**src/rtl/lc3_pkg.sv**
```systemverilog
// Shared constants, types and condition-code helper for the LC-3 register bank.
package lc3_pkg;

    localparam int unsigned DATA_W    = 16;
    localparam int unsigned REG_IDX_W = 3;
    localparam int unsigned NUM_REGS  = 8;

    localparam logic [2:0] CC_N     = 3'b100;
    localparam logic [2:0] CC_Z     = 3'b010;
    localparam logic [2:0] CC_P     = 3'b001;
    localparam logic [2:0] CC_RESET = CC_Z;

    typedef logic [REG_IDX_W-1:0] reg_idx_t;

    // Always one-hot: sign bit wins, then zero, else positive.
    function automatic logic [2:0] nzp_of(input logic [DATA_W-1:0] value);
        if (value[DATA_W-1]) begin
            return CC_N;
        end else if (value == '0) begin
            return CC_Z;
        end
        return CC_P;
    endfunction

endpackage

```
**src/rtl/lc3_reg_bank_if.sv**
```systemverilog
// Datapath-facing signal bundle of the LC-3 register bank.
interface lc3_reg_bank_if #(
    parameter int unsigned DATA_W = lc3_pkg::DATA_W
);
    logic              ld_reg;
    logic [2:0]        dr;
    logic [DATA_W-1:0] bus_in;
    logic              ld_cc;
    logic [2:0]        sr1;
    logic [2:0]        sr2;
    logic [DATA_W-1:0] sr1_out;
    logic [DATA_W-1:0] sr2_out;
    logic              n;
    logic              z;
    logic              p;

    modport master (
        output ld_reg, dr, bus_in, ld_cc, sr1, sr2,
        input  sr1_out, sr2_out, n, z, p
    );

    modport slave (
        input  ld_reg, dr, bus_in, ld_cc, sr1, sr2,
        output sr1_out, sr2_out, n, z, p
    );
endinterface

```
**src/rtl/reg_read_port.sv**
```systemverilog
// Combinational 8:1 selector returning one register of the bank.
module reg_read_port
    import lc3_pkg::*;
#(
    parameter int unsigned DATA_W = lc3_pkg::DATA_W
) (
    input  logic [NUM_REGS-1:0][DATA_W-1:0] regs_i,
    input  reg_idx_t                        sel_i,
    output logic [DATA_W-1:0]               data_o
);

    assign data_o = regs_i[sel_i];

endmodule

```
**src/rtl/lc3_reg_bank.sv**
```systemverilog
// LC-3 R0-R7 register bank with NZP condition codes.
// Optional write-through forwarding when LC3_REGBANK_BYPASS_EN is defined.
module lc3_reg_bank
    import lc3_pkg::*;
#(
    parameter int unsigned DATA_W   = lc3_pkg::DATA_W,
    parameter logic [2:0]  CC_RESET = lc3_pkg::CC_RESET
) (
    input  logic          clk,
    input  logic          rst,
    lc3_reg_bank_if.slave rb
);

    logic [NUM_REGS-1:0][DATA_W-1:0] regs_q, regs_d;
    logic [2:0]                      nzp_q, nzp_d;
    logic [DATA_W-1:0]               rd1, rd2;

    always_comb begin
        regs_d = regs_q;
        nzp_d  = nzp_q;
        if (rb.ld_reg) begin
            regs_d[rb.dr] = rb.bus_in;
        end
        if (rb.ld_cc) begin
            nzp_d = nzp_of(rb.bus_in);
        end
    end

    always_ff @(posedge clk or posedge rst) begin
        if (rst) begin
            regs_q <= '0;
            nzp_q  <= CC_RESET;
        end else begin
            regs_q <= regs_d;
            nzp_q  <= nzp_d;
        end
    end

    reg_read_port #(
        .DATA_W (DATA_W)
    ) u_rd1 (
        .regs_i (regs_q),
        .sel_i  (rb.sr1),
        .data_o (rd1)
    );

    reg_read_port #(
        .DATA_W (DATA_W)
    ) u_rd2 (
        .regs_i (regs_q),
        .sel_i  (rb.sr2),
        .data_o (rd2)
    );

`ifdef LC3_REGBANK_BYPASS_EN
    // Forward the bus value into a reader of the register being written this cycle.
    assign rb.sr1_out = (rb.ld_reg && !rst && (rb.sr1 == rb.dr)) ? rb.bus_in : rd1;
    assign rb.sr2_out = (rb.ld_reg && !rst && (rb.sr2 == rb.dr)) ? rb.bus_in : rd2;
`else
    assign rb.sr1_out = rd1;
    assign rb.sr2_out = rd2;
`endif

    assign {rb.n, rb.z, rb.p} = nzp_q;

endmodule
```
**src/flat_wrapper.sv**
```systemverilog
// flat-port wrapper written by rule: the top's interface ports become plain ports
module lc3_reg_bank_flat import lc3_pkg::*;
#(
    parameter int unsigned DATA_W   = lc3_pkg::DATA_W,
    parameter logic [2:0]  CC_RESET = lc3_pkg::CC_RESET
)
  (clk, rst, rb_ld_reg, rb_dr, rb_bus_in, rb_ld_cc, rb_sr1, rb_sr2, rb_sr1_out, rb_sr2_out, rb_n, rb_z, rb_p);
  lc3_reg_bank_if #(.DATA_W(DATA_W)) rb_i ();
  input  logic clk;
  input  logic rst;
  input wire logic [$bits(rb_i.ld_reg)-1:0] rb_ld_reg;
  input wire logic [$bits(rb_i.dr)-1:0] rb_dr;
  input wire logic [$bits(rb_i.bus_in)-1:0] rb_bus_in;
  input wire logic [$bits(rb_i.ld_cc)-1:0] rb_ld_cc;
  input wire logic [$bits(rb_i.sr1)-1:0] rb_sr1;
  input wire logic [$bits(rb_i.sr2)-1:0] rb_sr2;
  output wire logic [$bits(rb_i.sr1_out)-1:0] rb_sr1_out;
  output wire logic [$bits(rb_i.sr2_out)-1:0] rb_sr2_out;
  output wire logic [$bits(rb_i.n)-1:0] rb_n;
  output wire logic [$bits(rb_i.z)-1:0] rb_z;
  output wire logic [$bits(rb_i.p)-1:0] rb_p;
  assign rb_i.ld_reg = rb_ld_reg;
  assign rb_i.dr = rb_dr;
  assign rb_i.bus_in = rb_bus_in;
  assign rb_i.ld_cc = rb_ld_cc;
  assign rb_i.sr1 = rb_sr1;
  assign rb_i.sr2 = rb_sr2;
  assign rb_sr1_out = rb_i.sr1_out;
  assign rb_sr2_out = rb_i.sr2_out;
  assign rb_n = rb_i.n;
  assign rb_z = rb_i.z;
  assign rb_p = rb_i.p;
  lc3_reg_bank #(.DATA_W(DATA_W), .CC_RESET(CC_RESET)) u_core (.clk(clk), .rst(rst), .rb(rb_i));
endmodule
```
**config.mk**
```make
export PLATFORM = asap7
export DESIGN_NAME = lc3_reg_bank_flat
export DESIGN_NICKNAME = d
export VERILOG_FILES = /design/src/rtl/lc3_pkg.sv /design/src/rtl/lc3_reg_bank_if.sv /design/src/rtl/reg_read_port.sv /design/src/rtl/lc3_reg_bank.sv /design/src/flat_wrapper.sv
export SDC_FILE = /design/constraint.sdc
export NUM_CORES = 1
export LEC_CHECK = 0
export ABC_AREA = 1
export BUFFER_PORTS_ARGS = -buffer_cell BUFx2_ASAP7_75t_R
export CORE_MARGIN = 1
export CORE_UTILIZATION = 55
export CORNER = TC
export CTS_BUF_LIST = BUFx2_ASAP7_75t_R BUFx4_ASAP7_75t_R BUFx8_ASAP7_75t_R
export DETAILED_ROUTE_END_ITERATION = 12
export PLACE_DENSITY_LB_ADDON = 0.12
export SYNTH_ARGS = -nofsm -noshare
export SYNTH_HDL_FRONTEND = slang
export SYNTH_SLANG_ARGS = --single-unit
```
**constraint.sdc**
```tcl
# times in ps, capacitances in fF
create_clock -name clk -period 919 [get_ports clk]
set_input_delay 275.7 -clock clk [delete_from_list [all_inputs] [get_ports clk]]
set_output_delay 275.7 -clock clk [all_outputs]
set_load 2 [all_outputs]
```
==> out/summary.txt, run 1 <==
Final ANT Viol Nets: 0
Crit path arrival time: 524 ps
Hold-fix buffers, CTS: 0
largest fanout on the critical path: 32
Slew @ Worst Pin: 263 ps
Hold Path Depth: 1
syn_area_per_cell: 0.139 µm²
crit path capture type: output pin
Detailed Route Iter0 Violations: 85
Leak Pwr: 0.0919 µW
first-pass iteration count of the detailed router: 4
post-route cell area: 144 µm²
Crit Path Class: in2out
setup TNS: 0 ps
clock-pin slew on the worst setup and hold paths: 18 ps
I/O Buffers: 63
GRT overflow: 0
Hold Slack: 56.1 ps
first-pass GRT wire length: 4620 µm
top-area cell type share of the netlist area: 36.4%
maximum clock frequency: 1250 MHz
crit-path max cell delay: 71 ps
row count: 58
total CTS buffers: 17
Async S/R FF share, synth: 100%
biggest area consumer among synthesized cells: DFFASRHQNx1
I/O Pins: 64
XOR/XNOR Fraction of Synth Area: 0%
Crit path required time: 643 ps
clock root cell: BUFx4
CP top delay family: buffers and inverters
GPL Wtd Cong: 0.550
hold path start: u_core.regs_q[4]
die area: 315 µm²
PwrDens: 3610 nW/µm²
Post-DP HPWL: 1890 µm
Primary FF master, synth: DFFASRHQNx1
DIE HEIGHT: 17.7 µm
vias: 9103
post-synthesis cell type count: 25
CTS tree: built
Worst Hold End: u_core.regs_q[4]
CTS-repair resized insts: 0
CORE AREA: 246 µm²
synthesized cell area: 136 µm²
Synth Register Bits: 131
total wire length: 2990 µm
top post-synthesis cells by area: DFFASRHQNx1, OAI21x1, NOR2x1
CP Cell Sequence: BUFx2 > INVx3 > AO21x1 > NOR2x1 > OAI21x1 > NAND2x2 > BUFx2
Mapped Cells: 978
relative slew slack: 17.7%
Vias/cell: 7.35
worst path bufs/invs: 3
placed cell areas: 140 µm²
Reg-to-Reg End: u_core.nzp_q[1]
Die Wd: 17.7 µm
max_cap viols: 0
Compound-Gate Fraction of Synth Area: 30.0%
Seq/Total Area, Yosys: 36.4%
vias in the first global route: 8128
pins over their slew limit: 0
Clock Latency Late Sink: 78 ps
Simple-Gate Fraction of Synth Area: 23.3%
setup bufs post-CTS: 0
r2r setup slk: 802 ps
Crit Reg-Reg Startpoint: u_core.nzp_q[1]
Antenna Diode Count: 0
largest net degree at the start of global routing: 97
period utilization: 87.0%
most frequent CP cell: BUFx2
clk sink count: 131
r2r worst-path depth: 3
slowest CP cell: INVx3
Worst Clk Skew: 0 ps
H-tree Lvls: 4
synthesis-to-layout area growth: 5.65%
Post-synth top cells: NOR2x1, DFFASRHQNx1, OAI21x1
Hold WC Path Type: reg2reg
share of cells above drive strength 1: 21.5%
final setup fails: 0
most frequent cell after synthesis: NOR2x1
Max Buffers Root-to-Sink: 2
largest family of logic cells by synthesized area: compound AO/OA/AOI/OAI gates
routed len/inst: 2.41 µm
DRC: 0
Ys Warns: 1
RSZ-0062 raised after global routing: no
GRT Overall Usage: 11.7%
final hold vios: 0
kind of start point of the critical path: input pin
NumNets Final: 1139
crit path time final: 799 ps
worst vdd ir: 1310 µV
adder-cell share of the synthesized area: 0%
status: completed
initial core utilization: 55.4%
-- area by class of cell --
| class | count | area, µm² |
|---|---|---|
| fill | 1449 | 102 |
| multi-input combinational | 704 | 72.7 |
| sequential | 131 | 49.7 |
| timing repair buffer | 79 | 6.08 |
| tie | 131 | 5.73 |
| tap | 116 | 3.38 |
| clock buffer | 20 | 3.32 |
| inverter | 46 | 2.22 |
| clock inverter | 12 | 0.991 |
-- metrics by stage --
stage | util [%] | power (µW) | std cells | setup slack [ps]
5_1_grt | 58.6 | 537 | 1239 | 113
4_1_cts | 58.6 | 522 | 1239 | 124
2_1_floorplan | - | 359 | 1108 | 145
6_report | 58.6 | 520 | 1239 | 120
3_5_place_dp | 56.8 | 379 | 1207 | 124
3_3_place_gp | 56.8 | 377 | 1207 | 124
-- routing by layer --
layer / global-route usage, % / up-vias / wire length, µm
M1: - / 3330 / -
M2: 29.1 / 5235 / 1140
M3: 23.5 / 501 / 1510
M4: 2.29 / 37 / 287
M5: 2.19 / 0 / 43
M6: 0 / 0 / 0
M7: 0 / - / 0
-- layout by cell type, fill, tap and decap left out, drive strengths merged --
cell / instances
NAND2: 103
AOI21: 97
OR2: 1
OAI21: 129
OA21: 33
AND3: 4
BUF: 99
AOI211: 32
NOR2: 172
AO21: 64
AND2: 65
INV: 58
DFFASRHQN: 131
OR3: 4
TIEHI: 131
-- worst register-to-register path, delay by kind of cell (launching register included) --
family	cells	stage delay, ps
DFF	1	56
buffers and inverters	1	16
AOI/OAI and AO/OA	1	15
and+or+nand+nor	1	14
-- registers in the layout, summed over array words and instances (netlist names) --
signal	count
u_core.nzp_q	3
u_core.regs_q	128
-- worst max path at each step --
| stage | start | end | slack [ps] | cells after the start |
|---|---|---|---|---|
| floorplan | rst | u_core.nzp_q[1] | 145 | 1 |
| global placement | rb_sr1[1] | rb_sr1_out[9] | 124 | 7 |
| detailed placement | rb_sr1[1] | rb_sr1_out[9] | 124 | 7 |
| CTS | rb_sr1[1] | rb_sr1_out[9] | 124 | 7 |
| global route | rb_sr1[1] | rb_sr1_out[9] | 113 | 7 |
| finish | rb_sr1[1] | rb_sr1_out[8] | 120 | 7 |
-- logic make-up (layout without fill, tap and decap cells) --
family / Yosys count / in the layout
AND/OR/NAND/NOR: 349 / 349
buffers and inverters: 142 / 157
flip-flops: 131 / 131
AO/OA/AOI/OAI: 355 / 355
other: 1 / 131
-- where the power goes --
part / internal, µW / leakage [µW] / switching, µW / total (µW)
Clock: 74.5 / 0.00561 / 71.2 / 146
Sequential: 193 / 0.0239 / 35.5 / 229
Combinational: 61.0 / 0.0625 / 84.8 / 146
Power figures use the tool's default switching activity.
==> inputs of run 2 (changes only) <==
Settings changed: BUFFER_PORTS_ARGS -buffer_cell BUFx2_ASAP7_75t_R to default, DONT_BUFFER_PORTS from default to 1.
==> out/summary.txt, run 2 (synthesis results as in run 1) <==
routed len/inst: 2.47 µm (+2.6%)
Biggest register: u_core.regs_q
Max Buffers Root-to-Sink: 2 (unchanged)
status: completed
I/O Buffers: 0 (-100%)
share of cells above drive strength 1: 16.2% (-5.3 points)
vias in the first global route: 7698 (-5.3%)
Setup WS pre-CTS: 195 ps (+70.9 ps)
final hold vios: 0 (unchanged)
most used routing layer: M2
GR Layer Usage M3: 22.9% (-0.56 points)
synthesis-to-layout area growth: 1.46%
M2 GRT Util: 26.8% (-2.3 points)
clk sink count: 131 (unchanged)
Crit path required time: 643 ps (about the same)
Hold WC Path Type: reg2reg
Hold-fix buffers, CTS: 0 (unchanged)
worst vdd ir: 1060 µV (-19%)
Crit path arrival time: 469 ps (-55 ps)
CTS tree: built
Largest regs: u_core.regs_q: 128 flops, u_core.nzp_q: 3 flops
clock-pin slew on the worst setup and hold paths: 16 ps (-2 ps)
relative slew slack: 17.6% (-0.16 points)
Slew @ Worst Pin: 264 ps (+0.498 ps)
Post-DP HPWL: 1820 µm (-3.8%)
fill count: 1448 (-0.069%)
Vias/cell: 7.51 (+2.3%)
Die Wd: 17.7 µm (unchanged)
GPL Wtd Cong: 0.562 (+2.1%)
Crit Path Class: in2out
crit path capture type: output pin
die area: 315 µm² (unchanged)
area of the multi-input gates: 72.7 µm² (unchanged)
RSZ-0062 raised after global routing: no
I/O Pins: 64 (unchanged)
setup TNS: 0 ps (unchanged)
maximum clock frequency: 1340 MHz (+7.4%)
Final ANT Viol Nets: 0 (unchanged)
initial core utilization: 55.4% (unchanged)
NumNets Final: 1069 (-6.1%)
total CTS buffers: 17 (unchanged)
Final Worst Setup Slack: 175 ps (+55.0 ps)
kind of start point of the critical path: input pin
most common cell after layout, fill and taps aside: NOR2x1
clock root cell: BUFx4
total wire length: 2890 µm (-3.3%)
GRT Overall Usage: 11.2% (-0.41 points)
GRT overflow: 0 (unchanged)
CTS-repair resized insts: 0 (unchanged)
Clock Latency Late Sink: 77 ps (about the same)
M4 Use GR: 3.51% (+1.2 points)
Worst Clk Skew: 0 ps (unchanged)
Antenna Diode Count: 0 (unchanged)
pins over their slew limit: 0 (unchanged)
Leak Pwr: 0.0861 µW (-6.4%)
final setup fails: 0 (unchanged)
CORE AREA: 246 µm² (unchanged)
max_cap viols: 0 (unchanged)
Detailed Route Iter0 Violations: 118 (+39%)
FF/Latch Area: 49.7 µm² (unchanged)
setup bufs post-CTS: 0 (unchanged)
PwrDens: 3490 nW/µm² (-3.2%)
Final Util: 56.2% (-2.3 points)
first-pass iteration count of the detailed router: 4 (unchanged)
vias: 8777 (-3.6%)
Hold Slack: 55.8 ps (-0.223 ps)
largest fanout on the critical path: 97 (+200%)
r2r setup slk: 794 ps (-8 ps)
most frequent cells in the layout: NOR2x1, DFFASRHQNx1, TIEHIx1, OAI21x1, AOI21x1
period utilization: 81.0% (-6.0 points)
crit path time final: 744 ps (-55.0 ps)
DRC: 0 (unchanged)
largest net degree at the start of global routing: 98 (+1.0%)
row count: 58 (unchanged)
max FFs per register: 128 (unchanged)
DIE HEIGHT: 17.7 µm (unchanged)
first-pass GRT wire length: 4410 µm (-4.5%)
H-tree Lvls: 4 (unchanged)
[run 2: worst max-delay path, cell delays in order]
cell	delay, ps
INVx3	76
AOI211x1	43
OAI21x1	29
NAND2x2	16
[run 2: final timing paths]
check / from / end / cells after the start
max in group asynchronous: rst / u_core.regs_q[2] / 2
max reg2reg: u_core.nzp_q[1] / u_core.nzp_q[1] / 3
min reg2reg: u_core.regs_q[38] / u_core.regs_q[38] / 1
max: rb_sr2[0] / rb_sr2_out[10] / 4
min in group asynchronous: rst / u_core.regs_q[28] / 1
min: u_core.regs_q[38] / u_core.regs_q[38] / 1
[run 2: metrics by stage]
step           std cells  total power (µW)  instance area, µm²
6_report            1168               484                 138
5_1_grt             1168               499                 138
4_1_cts             1168               486                 138
3_5_place_dp        1137               355                 135
3_3_place_gp        1137               353                 135
2_1_floorplan       1108               359                 142
[run 2: power by group]
group / switching (µW) / internal, µW / total [µW]
combinational: 68.7 / 52.9 / 122
sequential: 35.3 / 193 / 229
clock: 65.8 / 67.6 / 133
total: 170 / 314 / 484
[run 2: cell type report]
type	instances	share of cell area (%)
multi-input cells	704	52.6
flip-flops and latches	131	35.9
tie cells	131	4.14
well taps	116	2.44
clock buffers	20	2.25
inverters	46	1.60
repair buffers	9	0.569
clock inverters	11	0.558
[run 2: layer usage]
layer	share of wire, %	vias to the layer above	wire [µm]
M5	1.2	0	36
M1	-	3189	-
M6	0	0	0
M2	38	5063	1090
M7	0	-	0
M4	11	35	329
M3	49	490	1430
